<file path="src/rtl/sagu_miss_sched_pkg.sv">
// Shared types for the store-AGU TLB-miss scheduler: FSM encoding, address/page
// geometry and the payload kept per buffered miss.
package sagu_miss_sched_pkg;

    localparam int ADDR_W   = 44;
    localparam int ATTR_W   = 4;
    localparam int PAGE_LSB = 13;
    localparam int PAGE_W   = ADDR_W - PAGE_LSB;

    typedef enum logic [2:0] {
        S_IDLE      = 3'd0,
        S_WALK_REQ  = 3'd1,
        S_WALK_WAIT = 3'd2,
        S_HOLD      = 3'd3,
        S_REPLAY    = 3'd4,
        S_DRAIN     = 3'd5
    } state_t;

    typedef struct packed {
        logic [ADDR_W-1:0] addr;
        logic [ATTR_W-1:0] attr;
        logic              thread;
    } miss_data_t;

endpackage

</file>
<file path="src/rtl/sagu_miss_buf.sv">
// Circular miss buffer: in-order capture/pop, flush, and a page/thread match
// vector that marks every waiting entry covered by a finished walk.
module sagu_miss_buf
    import sagu_miss_sched_pkg::*;
#(
    parameter int DEPTH = 4
) (
    input  logic                   clk,
    input  logic                   rst,
    input  logic                   i_flush,
    input  logic                   i_wr_en,
    input  miss_data_t             i_wr_data,
    input  logic                   i_pop,
    input  logic                   i_mark_en,
    input  logic [PAGE_W-1:0]      i_mark_page,
    input  logic                   i_mark_thread,
    output logic [$clog2(DEPTH):0] o_count,
    output logic                   o_any_valid,
    output logic                   o_head_valid,
    output logic                   o_head_resolved,
    output miss_data_t             o_head,
    output logic                   o_next_valid,
    output logic                   o_next_resolved,
    output logic [ADDR_W-1:0]      o_next_addr,
    output logic [ATTR_W-1:0]      o_next_attr
);
    localparam int IDX_W = $clog2(DEPTH);
    localparam int PTR_W = IDX_W + 1;

    miss_data_t       r_data [DEPTH];
    logic [DEPTH-1:0] r_valid;
    logic [DEPTH-1:0] r_resolved;
    logic [PTR_W-1:0] r_head;
    logic [PTR_W-1:0] r_tail;
    logic [DEPTH-1:0] w_match;
    logic [IDX_W-1:0] w_head_idx;
    logic [IDX_W-1:0] w_next_idx;
    logic [IDX_W-1:0] w_tail_idx;
    logic             w_wr_match;

    assign w_head_idx = r_head[IDX_W-1:0];
    assign w_tail_idx = r_tail[IDX_W-1:0];
    assign w_next_idx = w_head_idx + IDX_W'(1);

    always_comb begin
        w_match = '0;
        for (int i = 0; i < DEPTH; i++) begin
            w_match[i] = r_valid[i]
                      && (r_data[i].addr[ADDR_W-1:PAGE_LSB] == i_mark_page)
                      && (r_data[i].thread == i_mark_thread);
        end
    end

    // A miss arriving in the same cycle as the walk completion is born resolved.
    assign w_wr_match = i_mark_en
                     && (i_wr_data.addr[ADDR_W-1:PAGE_LSB] == i_mark_page)
                     && (i_wr_data.thread == i_mark_thread);

    // NOTE: only the control bits (valid/resolved/pointers) are reset; the payload
    // array is never read while its valid bit is clear, so it needs no reset.
    always_ff @(posedge clk or negedge rst) begin
        if (!rst) begin
            r_valid    <= '0;
            r_resolved <= '0;
            r_head     <= '0;
            r_tail     <= '0;
        end else if (i_flush) begin
            r_valid    <= '0;
            r_resolved <= '0;
            r_head     <= r_tail;
        end else begin
            if (i_mark_en) begin
                r_resolved <= r_resolved | w_match;
            end
            if (i_pop) begin
                r_valid[w_head_idx] <= 1'b0;
                r_head              <= r_head + PTR_W'(1);
            end
            if (i_wr_en) begin
                r_valid[w_tail_idx]    <= 1'b1;
                r_resolved[w_tail_idx] <= w_wr_match;
                r_tail                 <= r_tail + PTR_W'(1);
            end
        end
    end

    always_ff @(posedge clk) begin
        if (i_wr_en) begin
            r_data[w_tail_idx] <= i_wr_data;
        end
    end

    assign o_count         = r_tail - r_head;
    assign o_any_valid     = |r_valid;
    assign o_head_valid    = r_valid[w_head_idx];
    assign o_head_resolved = r_resolved[w_head_idx];
    assign o_head          = r_data[w_head_idx];
    assign o_next_valid    = r_valid[w_next_idx];
    assign o_next_resolved = r_resolved[w_next_idx];
    assign o_next_addr     = r_data[w_next_idx].addr;
    assign o_next_attr     = r_data[w_next_idx].attr;

endmodule

</file>
<file path="src/rtl/sagu_miss_sched.sv">
// Store-AGU TLB-miss scheduler: buffers missed stores, walks each distinct page
// oldest-first and replays resolved ops into the AGU through the mex port.
module sagu_miss_sched
    import sagu_miss_sched_pkg::*;
#(
    parameter int DEPTH   = 4,
    parameter int TIMEOUT = 255
) (
    input  logic              clk,
    input  logic              rst,
    input  logic              except,
    input  logic              miss_en,
    input  logic [ADDR_W-1:0] miss_addr,
    input  logic [ATTR_W-1:0] miss_attr,
    input  logic              miss_thread,
    output logic              walk_req,
    output logic [PAGE_W-1:0] walk_page,
    output logic              walk_thread,
    input  logic              walk_ack,
    input  logic              walk_done,
    output logic              issue_hold,
    output logic              mex_en,
    output logic [ADDR_W-1:0] mex_addr,
    output logic [ATTR_W-1:0] mex_attr,
    output logic              full,
    output logic              overflow,
    output logic              busy
);
    localparam int PTR_W = $clog2(DEPTH) + 1;
    localparam int TMR_W = $clog2(TIMEOUT + 1);

    state_t            r_state;
    state_t            w_next;
    logic [TMR_W-1:0]  r_timer;
    logic              r_walk_req;
    logic [PAGE_W-1:0] r_walk_page;
    logic              r_walk_thread;
    logic              r_issue_hold;
    logic              r_mex_en;
    logic [ADDR_W-1:0] r_mex_addr;
    logic [ATTR_W-1:0] r_mex_attr;
    logic              r_overflow;

    logic [PTR_W-1:0]  w_count;
    logic              w_any_valid;
    logic              w_head_valid;
    logic              w_head_resolved;
    miss_data_t        w_head;
    logic              w_next_valid;
    logic              w_next_resolved;
    logic [ADDR_W-1:0] w_next_addr;
    logic [ATTR_W-1:0] w_next_attr;
    miss_data_t        w_wr_data;
    logic              w_wr_en;
    logic              w_drop;
    logic              w_pop;
    logic              w_mark_en;

    assign w_wr_data = '{addr: miss_addr, attr: miss_attr, thread: miss_thread};
    assign w_wr_en   = miss_en && !except && (w_count <  PTR_W'(DEPTH));
    assign w_drop    = miss_en && !except && (w_count == PTR_W'(DEPTH));
    assign w_pop     = (r_state == S_REPLAY) && !except;
    assign w_mark_en = (r_state == S_WALK_WAIT) && walk_done && !except;

    sagu_miss_buf #(.DEPTH(DEPTH)) u_buf (
        .clk             (clk),
        .rst             (rst),
        .i_flush         (except),
        .i_wr_en         (w_wr_en),
        .i_wr_data       (w_wr_data),
        .i_pop           (w_pop),
        .i_mark_en       (w_mark_en),
        .i_mark_page     (r_walk_page),
        .i_mark_thread   (r_walk_thread),
        .o_count         (w_count),
        .o_any_valid     (w_any_valid),
        .o_head_valid    (w_head_valid),
        .o_head_resolved (w_head_resolved),
        .o_head          (w_head),
        .o_next_valid    (w_next_valid),
        .o_next_resolved (w_next_resolved),
        .o_next_addr     (w_next_addr),
        .o_next_attr     (w_next_attr)
    );

    // NOTE: next-state is given a default before the case so no path leaves it
    // unassigned, which would otherwise infer a latch.
    always_comb begin
        w_next = r_state;
        unique case (r_state)
            S_IDLE:      if (w_head_valid) w_next = w_head_resolved ? S_HOLD : S_WALK_REQ;
            S_WALK_REQ:  if (walk_ack) w_next = S_WALK_WAIT;
            S_WALK_WAIT: begin
                if (walk_done)                        w_next = S_HOLD;
                else if (r_timer == TMR_W'(TIMEOUT))  w_next = S_WALK_REQ;
            end
            S_HOLD:      w_next = S_REPLAY;
            S_REPLAY:    if (!(w_next_valid && w_next_resolved)) w_next = S_IDLE;
            S_DRAIN:     if (walk_done) w_next = S_IDLE;
            default:     w_next = S_IDLE;
        endcase
        // A walk the walker has already latched must be allowed to finish.
        if (except) begin
            if ((r_state == S_WALK_WAIT && !walk_done) || (r_state == S_WALK_REQ && walk_ack))
                w_next = S_DRAIN;
            else if (r_state != S_DRAIN)
                w_next = S_IDLE;
        end
    end

    // NOTE: every register here uses non-blocking assignment so all of them
    // update together from the same pre-edge values.
    always_ff @(posedge clk or negedge rst) begin
        if (!rst) begin
            r_state       <= S_IDLE;
            r_timer       <= '0;
            r_walk_req    <= 1'b0;
            r_walk_page   <= '0;
            r_walk_thread <= 1'b0;
            r_issue_hold  <= 1'b0;
            r_mex_en      <= 1'b0;
            r_mex_addr    <= '0;
            r_mex_attr    <= '0;
            r_overflow    <= 1'b0;
        end else begin
            r_state      <= w_next;
            r_walk_req   <= (w_next == S_WALK_REQ);
            r_issue_hold <= (w_next == S_HOLD) || (w_next == S_REPLAY);
            r_mex_en     <= (w_next == S_REPLAY);
            r_overflow   <= w_drop;
            if (r_state == S_WALK_REQ && walk_ack)
                r_timer <= '0;
            else if (r_state == S_WALK_WAIT)
                r_timer <= r_timer + TMR_W'(1);
            if (r_state == S_IDLE && w_next == S_WALK_REQ) begin
                r_walk_page   <= w_head.addr[ADDR_W-1:PAGE_LSB];
                r_walk_thread <= w_head.thread;
            end
            // Replay data is the entry at the head once this cycle's pop has retired.
            if (w_next == S_REPLAY) begin
                r_mex_addr <= (r_state == S_REPLAY) ? w_next_addr : w_head.addr;
                r_mex_attr <= (r_state == S_REPLAY) ? w_next_attr : w_head.attr;
            end else begin
                r_mex_addr <= '0;
                r_mex_attr <= '0;
            end
        end
    end

    assign walk_req    = r_walk_req;
    assign walk_page   = r_walk_page;
    assign walk_thread = r_walk_thread;
    assign issue_hold  = r_issue_hold;
    assign mex_en      = r_mex_en;
    assign mex_addr    = r_mex_addr;
    assign mex_attr    = r_mex_attr;
    assign overflow    = r_overflow;
    assign full        = (w_count >= PTR_W'(DEPTH - 1));
    assign busy        = (r_state != S_IDLE) || w_any_valid;

endmodule
</file>
<file path="config.mk">
export PLATFORM = ihp-sg13g2
export DESIGN_NAME = sagu_miss_sched
export DESIGN_NICKNAME = d
export VERILOG_FILES = /design/src/rtl/sagu_miss_sched_pkg.sv /design/src/rtl/sagu_miss_buf.sv /design/src/rtl/sagu_miss_sched.sv
export SDC_FILE = /design/constraint.sdc
export NUM_CORES = 1
export LEC_CHECK = 0
export ABC_AREA = 1
export BUFFER_PORTS_ARGS = -buffer_cell sg13g2_buf_2
export CAP_MARGIN = 40
export CORE_MARGIN = 25
export CORE_UTILIZATION = 55
export CTS_BUF_LIST = sg13g2_buf_16
export CTS_CLUSTER_SIZE = 6
export DETAILED_ROUTE_END_ITERATION = 8
export GPL_TIMING_DRIVEN = 0
export PLACE_DENSITY = 0.84
export SLEW_MARGIN = 0
export SYNTH_ARGS = -nofsm -noshare
export SYNTH_HDL_FRONTEND = slang
export SYNTH_SLANG_ARGS = --single-unit
</file>
<file path="constraint.sdc">
create_clock -name clk -period 2.5 [get_ports clk]
set_input_delay 0.375 -clock clk [delete_from_list [all_inputs] [get_ports clk]]
set_output_delay 0.375 -clock clk [all_outputs]
set_load 0.02 [all_outputs]
</file>
## After elaboration in Yosys (flattened, before gate mapping)

Memory sizes are Yosys's and may differ from the RTL's.
Cells that the tools add are included.

- $add $sub $neg: 5
- $lt $le $gt $ge: 7
- Equal/unequal tests: 21
- Mux-type cells: 42
- Bitwise operators: 5
- Reductions and logical operators: 33

Operator list:

| kind | number |
|---|---|
| 31-bit == test | 5 |
| 44-bit 2-to-1 mux | 2 |
| 4-bit 2-to-1 mux | 10 |
| 3-bit 2-to-1 mux | 11 |
| 1-bit logical AND | 22 |
| 3-bit one-hot mux with 6 select lines | 1 |
| 8-bit 2-to-1 mux | 2 |
| 3-bit == test (second input constant) | 4 |
| 3-bit by 2-bit == test with 1-bit output (second input constant) | 3 |
| 2-bit by 3-bit < comparator with 1-bit output (second input constant) | 3 |
| 8-bit by 1-bit adder with 8-bit output (second input constant) | 1 |
| 1-bit binary-select mux with 2-bit select | 4 |
| 8-bit == test (second input constant) | 1 |
| 1-bit 2-to-1 mux | 8 |
| 4-bit OR | 2 |
| 3-bit by 1-bit adder with 3-bit output (second input constant) | 2 |
| 3-bit by 1-bit == test with 1-bit output (second input constant) | 2 |
| 1-bit == test | 5 |
| 4-bit bitwise AND | 1 |
| 4-bit bitwise mux | 1 |
| 1-bit demux with 2-bit select | 2 |
| 2-bit by 1-bit greater-or-equal comparator with 1-bit output (second input constant) | 2 |
| 4-bit NOT | 1 |
| 2-bit nonzero test | 2 |
| 13 further kinds | 16 |

- Register bits: 109
- RAM bits: 196
- Output and inout port bits: 86
- Logic and storage cells: 128
- Memories kept: 1

Memories:

| name | words | width | rd ports | clocked after Yosys merged registers in | wr ports | line | source |
|---|---|---|---|---|---|---|---|
| u_buf.r_data | 4 | 49 | 6 | 0 | 1 | sagu_miss_buf.sv:30 | `miss_data_t r_data [DEPTH];` |

## Logic depth before layout (Yosys ltp)

Gate-level depths: netlist (run 1).

- Word-level depth: 11
- Gate-level depth with buffers: 17
- Mapped depth without buffers: 13

## Modules after synthesis

From an unflattened synthesis (run 1), not the netlist that was laid out.

- Cells, all modules: 2109
- Area total of the unflattened synthesis: 31062.0 µm²

By module, submodules not included:

| module | instances | cells each | area each (µm²) | seq. area each (µm²) |
|---|---|---|---|---|
| sagu_miss_buf | 1 | 1647 | 23345.3 | 10287.6 |
| sagu_miss_sched | 1 | 462 | 7716.6 | 4653.9 |

## Least setup slack after synthesis (run 1)

OpenSTA, ideal clock, no wires.

- Kind: input to register
- Start point: in walk_ack
- End point: reg r_walk_page[11] (netlist: walk_page[11])
- Setup time: 0.120 ns
- Arrival: 1.298 ns
- Required time: 2.380 ns
- Slack: 1.082 ns
- Stages: 14
- Path buffers: 4
- Cell sequence: inv_1 > nor4_1 > buf_2 > nor2_1 > o21ai_1 > nand2_1 > nand2_1 > nor2b_1 > buf_2 > nand3_1 > buf_4 > buf_16 > nand2_2 > nand2_1

- Longest elaborated chain between the ends: 7
- Elaborated cells between the ends (all ways): 9
- Classes of those cells: eq/ne: 1; mux: 5; reduce/logical: 3

Ends and longest elaborated chain:

| item | line | source |
|---|---|---|
| start: declaration | sagu_miss_sched.sv:19 | `input logic walk_ack,` |
| 3-bit 2-to-1 mux | sagu_miss_sched.sv:92 | `S_WALK_REQ: if (walk_ack) w_next = S_WALK_WAIT;` |
| 3-bit one-hot mux with 6 select lines | sagu_miss_sched.sv:90 | `unique case (r_state)` |
| 3-bit 2-to-1 mux | sagu_miss_sched.sv:106 | `else if (r_state != S_DRAIN)` |
| 3-bit 2-to-1 mux | sagu_miss_sched.sv:104 | `if ((r_state == S_WALK_WAIT && !walk_done) \|\| (r_state == S_WALK_REQ && walk_ack))` |
| 3-bit 2-to-1 mux (*) | sagu_miss_sched.sv:103 | `if (except) begin` |
| via w_next[2] | sagu_miss_sched.sv:33 | `state_t w_next;` |
| 3-bit by 1-bit == test with 1-bit output (*) | sagu_miss_sched.sv:135 | `if (r_state == S_IDLE && w_next == S_WALK_REQ) begin` |
| 1-bit logical AND (*) | sagu_miss_sched.sv:135 |  |
| end signal: assignment | sagu_miss_sched.sv:136 | `r_walk_page <= w_head.addr[ADDR_W-1:PAGE_LSB];` |
| end: declaration | sagu_miss_sched.sv:36 | `logic [PAGE_W-1:0] r_walk_page;` |

The timed path passes the listed nets; every way through them passes the cells marked *.
A chain may end at the register's enable or synchronous reset.

## Worst setup path after layout (run 1)

- Start point: reg u_buf.r_head[1]
- End point: reg r_mex_addr[34] (netlist: mex_addr[34])

- Longest elaborated chain between the ends: 11
- Elaborated cells between the ends (all ways): 21
- Classes of those cells: add/sub: 1; eq/ne: 1; mux: 17; reduce/logical: 1; memory: 1

Ends and longest elaborated chain:

| item | line | source |
|---|---|---|
| start: declaration | sagu_miss_buf.sv:33 | `logic [PTR_W-1:0] r_head;` |
| start signal: assignment | sagu_miss_buf.sv:70 | `r_head <= r_tail;` |
| start signal: assignment | sagu_miss_buf.sv:77 | `r_head <= r_head + PTR_W'(1);` |
| 2-bit by 1-bit adder with 2-bit output | sagu_miss_buf.sv:43 | `assign w_next_idx = w_head_idx + IDX_W'(1);` |
| 1-bit binary-select mux with 2-bit select, on equally long branches | sagu_miss_buf.sv:98, sagu_miss_buf.sv:99 |  |
| 1-bit 2-to-1 mux, on equally long branches | sagu_miss_buf.sv:98, sagu_miss_buf.sv:99 |  |
| 1-bit logical AND | sagu_miss_sched.sv:98 | `S_REPLAY: if (!(w_next_valid && w_next_resolved)) w_next = S_IDLE;` |
| 3-bit 2-to-1 mux | sagu_miss_sched.sv:98 |  |
| 3-bit one-hot mux with 6 select lines | sagu_miss_sched.sv:90 |  |
| 3-bit 2-to-1 mux | sagu_miss_sched.sv:106 |  |
| 3-bit 2-to-1 mux | sagu_miss_sched.sv:104 |  |
| 3-bit 2-to-1 mux | sagu_miss_sched.sv:103 |  |
| 3-bit == test | sagu_miss_sched.sv:140 | `if (w_next == S_REPLAY) begin` |
| 44-bit 2-to-1 mux (*) | sagu_miss_sched.sv:140 |  |
| end signal: assignment | sagu_miss_sched.sv:141 | `r_mex_addr <= (r_state == S_REPLAY) ? w_next_addr : w_head.addr;` |
| end: declaration | sagu_miss_sched.sv:40 | `logic [ADDR_W-1:0] r_mex_addr;` |

Mark *: on every way between the ends. The rest lies on a longest branch, timed or not. The select of a mux whose other input is x is not followed.

==> results of run 1 <==
layer usage:
metal | global-route usage | up-vias | part of all wire
Metal1 | - | 8061 | -
Metal2 | 0.323 | 8027 | 0.40
Metal3 | 0.229 | 1703 | 0.43
Metal4 | 0.0295 | 176 | 0.14
Metal5 | 0.00553 | - | 0.022
power groups by stage:
stage	logic, mW	registers [mW]	clock network (mW)
3_3_place_gp	7.47	9.62	0
2_1_floorplan	5.11	9.60	0
6_report	8.57	9.68	5.46
5_1_grt	9.05	9.77	5.61
3_5_place_dp	8.05	9.68	0
4_1_cts	8.15	9.65	5.42
layout make-up:
type,count,share of cell area
buffer,265,0.0757
clock buffer,65,0.0783
clock inverter,1,0.000145
inverter,137,0.0200
multi-input combinational,1353,0.329
sequential,305,0.397
tie,196,0.0378
timing repair buffer,285,0.0624
sequential cells by signal (all words and copies together), names as in the netlist, 4 cells and up:
signal,cells
mex_addr,44
mex_attr,4
r_timer,8
u_buf.r_data,196
u_buf.r_resolved,4
u_buf.r_valid,4
walk_page,31
how the worst max path moves through the flow:
stage,from,to,slack [ns],cells past startpoint
6_report,u_buf.r_head[1]$_DFFE_PN0P_,mex_addr[34]$_DFF_PN0_,0.09,14
5_1_grt,u_buf.r_head[1]$_DFFE_PN0P_,u_buf.r_data[3][36]$_DFFE_PP_,-0.08,15
4_1_cts,u_buf.r_head[0]$_DFFE_PN0P_,u_buf.r_data[1][33]$_DFFE_PP_,0.12,14
3_5_place_dp,u_buf.r_head[0]$_DFFE_PN0P_,mex_addr[15]$_DFF_PN0_,0.13,14
3_3_place_gp,rst,walk_page[25]$_DFFE_PN0P_,0.46,1
2_1_floorplan,walk_ack,walk_page[11]$_DFFE_PN0P_,1.08,14
critical path: stages (launching register included):
cell	delay [ns]
dfrbpq_1	0.19
buf_8	0.08
buf_1	0.17
inv_1	0.13
nor2_2	0.08
buf_4	0.11
buf_2	0.14
buf_1	0.20
buf_1	0.29
buf_1	0.22
buf_1	0.23
a22oi_1	0.12
a21oi_1	0.13
a21oi_1	0.10
nor2_1	0.09
cell usage after synthesis, drive strengths merged:
cell,n
inv,137
a22oi,224
nor4,17
nor2,164
xnor2,43
a221oi,3
nand3b,2
nand2b,20
xor2,27
o21ai,178
tiehi,1
a21o,2
dfrbpq,305
buf,265
and2,2
a21oi,146
and3,1
nand4,55
nand2,384
nor2b,17
nor3,22
nand3,46
what timing repair did:
item	4_1_cts	5_1_grt
endpoints found under the setup margin	0	83
setup buffers	0	3
hold buffers	0	0
gates resized for setup	0	7
per-stage QoR:
stage               setup slack, ns  TNS, ns
floorplan                      1.08        0
global placement              0.462        0
detailed placement            0.130        0
CTS                           0.123        0
global route                -0.0837    -1.02
finish                       0.0928        0
kinds of logic after synthesis:
logic type             count (synthesis)  share of synthesized area
AO/OA/AOI/OAI                        553                      0.176
AND/OR/NAND/NOR                      730                      0.192
flip-flops                           305                      0.483
buffers and inverters                402                      0.116
XOR/XNOR                              70                     0.0328
other                                  1                   0.000235
==> metrics, run 1 <==
status finished clean; Pleak 1380 nW; Seq/Total Area, Yosys 0.483; sw frac 0.337; r2r startpoint u_buf.r_head[1]$_DFFE_PN0P_; die height 287 um; Required @ worst endpoint 2.65 ns; final hold violations 0; RR Endpoint mex_addr[34]$_DFF_PN0_; Die ar. 82500 um^2; Avg WL per Cell 35.8 um; share of the synthesized area in the top cell type 0.483; Metal4 wire len 13.1 mm; CTS tree built; worst hold path class in -> reg; Gate Count Post-Synth 2061; Synth warnings 1; crit path DAT 2.55 ns; CTS root buffer buf_16; Via-to-Cell Ratio 6.89; DRC Markers 0; number of CTS-inserted buffers 60; commonest cells after routing, fill and taps aside nand2_1, buf_1, dfrbpq_1; PD cells 630 nW/um^2; Final Core Density 0.679; flop2flop setup slack 0.09 ns; Setup CP Type reg -> reg; core area 55500 um^2; top cells by area, synth dfrbpq_1, nand2_1, a22oi_1; synth unique cells 32; WL Metal3 40.4 mm; gr usage total 0.144; fraction of layout cells with a size suffix above 1 0.128; wl on Metal2 37.8 mm; R2R depth 14; Reg clk slew, reported paths 0.03 ns; hold wc startpoint miss_addr[23]; Hold Path End u_buf.r_data[0][28]$_DFFE_PP_; tap cells 0; routability cong. 0.661; Crit Path Max Fanout 8; later-pin clock latency in the skew report 0.28 ns; final total power 23.7 mW; Hold Crit Depth 3; nets@finish 2658; synthesis-to-finish area growth 21.7%; P_int 15.7 mW; Max Slew Vio Count 0; Post-Route Skew 0.0107 ns; Reg power frac 0.408; Slew headroom 0.848; Die X 287 um; Setup violations, final 0; first-pass GRT wire length 133 mm; worst slew pin tran 0.382 ns; global route overflow 0; depth of the CTS H-tree 3; 1st-pass router iterations 5; max_cap viols 0; final worst-path cycle share 0.963; minimum clock period 2.41 ns; largest net degree at the start of global routing 9; IO Count 141; kind of end point of the critical path flip-flop; Post-Synthesis Cell Area 30900 um^2; number of diodes 0; area leader, netlist dfrbpq_1; Multi-input gate area 12400 um^2; syn_area_per_cell 15.0 um^2; initial core utilization 0.558; hpwl dp 74.0 mm; Synth Register Bits 305; vias in the first global route 16800; Clock power frac 0.230; post-route cell area 37700 um^2; DP Cell Count 2538; initial antenna violation count 0; fill count 2577; post-route ant nets 0; worst hold slack 0.304 ns; cell row count 62; CP Launch Type flip-flop; I/O Buffers 140; Finished Layout Cells 2607; FF/Latch Area 14900 um^2; Sw Pwr 7.99 mW; max-fanout violation count 0; most common cell after layout, fill and taps aside nand2_1; Max IR drop VDD 15.2 mV; Post-Route WL 93.3 mm; Placed Area 34700 um^2; clock buffer depth 3; FMAX 415 MHz; Comb pwr share 0.362; via count 18000; clk sinks 305; initial DRC count 1957
No activity file was read; power rests on OpenSTA's default activity.
==> run 2, diff against run 1 <==
- PLACE_DENSITY: 0.84 -> 0.87
- clock period: 2.5 -> 2.1 ns (I/O delays scaled with it)
==> run 2 against run 1 <==
Against the previous run: critical endpoint is now mex_addr[3]$_DFF_PN0_; design area increased by 0.42%; global-route usage increased by 0.38 points; flip-flop and latch count unchanged; worst hold slack got worse by 0.056 ns; first-iteration DRC count increased by 23%; sequential share of layout area decreased by 0.17 points; via count increased by 1.8%; critical path depth decreased by 1; non-clock buffer count increased by 4.
==> metrics, run 2 (same netlist as run 1, synthesis figures left out) <==
status finished clean (unchanged); 1st-pass router iterations 6 (was 5); PD cells 751 nW/um^2 (was 630 nW/um^2); critical path, cell by cell buf_8 -> buf_4 -> nor2_1 -> buf_4 -> buf_2 -> buf_2 -> buf_2 -> buf_1 -> buf_2 -> a22oi_1 -> nand2_1 -> a21oi_1 -> nor2_1 (was buf_8 -> buf_1 -> inv_1 -> nor2_2 -> buf_4 -> buf_2 -> buf_1 -> buf_1 -> buf_1 -> buf_1 -> a22oi_1 -> a21oi_1 -> a21oi_1 -> nor2_1); Die X 287 um (unchanged); wl on Metal2 37.5 mm (was 37.8 mm); CP Launch Type flip-flop (unchanged); Setup crit start u_buf.r_head[0]$_DFFE_PN0P_ (was u_buf.r_head[1]$_DFFE_PN0P_); sw frac 0.338 (was 0.337); fraction of layout cells with a size suffix above 1 0.141 (was 0.128); worst slew pin tran 0.487 ns (was 0.382 ns); Required @ worst endpoint 2.23 ns (was 2.65 ns); Post-Route Skew 0.00930 ns (was 0.0107 ns); nets@finish 2662 (was 2658); max incr delay on CP 0.23 ns (was 0.29 ns); clk sinks 305 (unchanged); initial DRC count 2406 (was 1957); core area 55500 um^2 (unchanged); Max IR drop VDD 21.4 mV (was 15.2 mV); Clock power frac 0.229 (was 0.230); Setup CP Type reg -> reg (unchanged); max FFs per register 196 (unchanged); largest net degree at the start of global routing 9 (unchanged); first-pass GRT wire length 137 mm (was 133 mm); synthesis-to-finish area growth 22.2% (was 21.7%); IO Count 141 (unchanged); final total power 28.4 mW (was 23.7 mW); fill count 2559 (was 2577); CTS root buffer buf_16 (unchanged); Post-Route WL 95.6 mm (was 93.3 mm); Reg power frac 0.406 (was 0.408); initial core utilization 0.558 (unchanged); worst hold path class in -> reg (unchanged); depth of the CTS H-tree 3 (unchanged); CP dominant cell by count buf_2 (was buf_1); slowest cell on the critical path buf_1 (unchanged); global route overflow 0 (unchanged); R2R depth 13 (was 14); CTS tree built (unchanged); Avg WL per Cell 36.6 um (was 35.8 um); Slew headroom 0.806 (was 0.848); Hold Crit Depth 3 (unchanged); final hold violations 0 (unchanged); r2r startpoint u_buf.r_head[0]$_DFFE_PN0P_ (was u_buf.r_head[1]$_DFFE_PN0P_); Max Slew Vio Count 0 (unchanged); initial antenna violation count 0 (unchanged); number of diodes 0 (unchanged); CP Capture Point mex_addr[3]$_DFF_PN0_ (was mex_addr[34]$_DFF_PN0_); cell row count 62 (unchanged); most common cell after layout, fill and taps aside nand2_1 (unchanged); kind of end point of the critical path flip-flop (unchanged); max-fanout violation count 0 (unchanged); post-route cell area 37800 um^2 (was 37700 um^2); Via-to-Cell Ratio 7.01 (was 6.89); tap cells 0 (unchanged); I/O Buffers 140 (unchanged); vias in the first global route 17400 (was 16800); CP bufs+invs 8 (was 9); Finished Layout Cells 2611 (was 2607); later-pin clock latency in the skew report 0.28 ns (about the same); DP Cell Count 2538 (unchanged); WL Metal3 39.1 mm (was 40.4 mm); post-route ant nets 0 (unchanged); Metal4 wire len 15.3 mm (was 13.1 mm); Final Core Density 0.682 (was 0.679); Placed Area 34700 um^2 (about the same); minimum clock period 2.03 ns (was 2.41 ns); FMAX 492 MHz (was 415 MHz); via count 18300 (was 18000); crit path DAT 2.16 ns (was 2.55 ns); number of CTS-inserted buffers 60 (unchanged); die height 287 um (unchanged); Comb pwr share 0.365 (was 0.362); Reg clk slew, reported paths 0.02 ns (was 0.03 ns); clock buffer depth 3 (unchanged); RR Endpoint mex_addr[3]$_DFF_PN0_ (was mex_addr[34]$_DFF_PN0_); Pleak 1390 nW (was 1380 nW); Die ar. 82500 um^2 (unchanged); final setup TNS 0 ns (unchanged); Sw Pwr 9.59 mW (was 7.99 mW); gr usage total 0.148 (was 0.144); Setup violations, final 0 (unchanged); routability cong. 0.686 (was 0.661); commonest cells after routing, fill and taps aside nand2_1, dfrbpq_1, buf_1 (was nand2_1, buf_1, dfrbpq_1); Worst path depth 13 (was 14); critical path's top delay family buffers and inverters (unchanged); flop2flop setup slack 0.07 ns (was 0.09 ns); max_cap viols 0 (unchanged); DRC Markers 0 (unchanged); Crit Path Max Fanout 8 (unchanged); hpwl dp 74.3 mm (was 74.0 mm); P_int 18.8 mW (was 15.7 mW); final worst-path cycle share 0.967 (was 0.963); Top reg by flops u_buf.r_data (unchanged)
==> run 2: layout make-up <==
class / count / area, um^2 / share of cell area
inverter: 137 / 755 / 0.0200
multi-input combinational: 1353 / 12400 / 0.328
tie: 196 / 1420 / 0.0376
clock buffer: 65 / 2950 / 0.0780
timing repair buffer: 289 / 2460 / 0.0650
buffer: 265 / 2880 / 0.0761
sequential: 305 / 14900 / 0.395
clock inverter: 1 / 5.44 / 0.000144
==> run 2: layer usage <==
layer / vias to the layer above / part of all wire / global-route usage
Metal1: 8059 / - / -
Metal2: 8089 / 0.39 / 0.325
Metal4: 325 / 0.16 / 0.0415
Metal5: - / 0.040 / 0.0132
Metal3: 1826 / 0.41 / 0.224
==> run 2: how the worst min path moves through the flow <==
stage                                        startpoint                       endpoint  slack (ns)
after global placement    u_buf.r_data[3][16]$_DFFE_PP_  u_buf.r_data[3][16]$_DFFE_PP_        0.29
final                                     miss_addr[39]  u_buf.r_data[0][44]$_DFFE_PP_        0.25
after global routing                            miss_en             overflow$_DFF_PN0_        0.21
after floorplan           u_buf.r_data[3][10]$_DFFE_PP_  u_buf.r_data[3][10]$_DFFE_PP_        0.28
after CTS                                 miss_addr[14]  u_buf.r_data[0][19]$_DFFE_PP_        0.20
after detailed placement  u_buf.r_data[2][12]$_DFFE_PP_  u_buf.r_data[2][12]$_DFFE_PP_        0.30
==> run 2: what timing repair did <==
| action | in CTS | in global routing |
|---|---|---|
| hold buffers | 0 | 0 |
| resized for setup | 30 | 25 |
| pin swaps | 0 | 7 |
| hold endpoints to repair | 0 | 0 |
| endpoints found under the setup margin | 179 | 185 |
| setup buffers | 1 | 6 |
==> run 2: worst reg2reg max path, stage by stage, from the launching register on <==
cell and delay (ns):
dfrbpq_1 0.18, buf_8 0.07, buf_4 0.09, nor2_1 0.13, buf_4 0.14, buf_2 0.13, buf_2 0.13, buf_2 0.19
buf_1 0.23, buf_2 0.20, a22oi_1 0.11, nand2_1 0.08, a21oi_1 0.08, nor2_1 0.13
==> run 2: power groups by stage <==
| stage | registers, mW | logic (mW) | clock network (mW) |
|---|---|---|---|
| floorplan | 11.4 | 6.08 | 0 |
| global placement | 11.4 | 8.83 | 0 |
| detailed placement | 11.5 | 9.57 | 0 |
| CTS | 11.5 | 9.77 | 6.46 |
| global route | 11.6 | 10.8 | 6.68 |
| finish | 11.5 | 10.4 | 6.49 |
==> run 2: per-stage QoR <==
step | hold slack [ns] | setup WS, ns
5_1_grt | 0.206 | -0.0184
4_1_cts | 0.201 | 0.00454
3_5_place_dp | 0.297 | -0.427
3_3_place_gp | 0.287 | 0.103
6_report | 0.248 | 0.0683
2_1_floorplan | 0.277 | 0.733
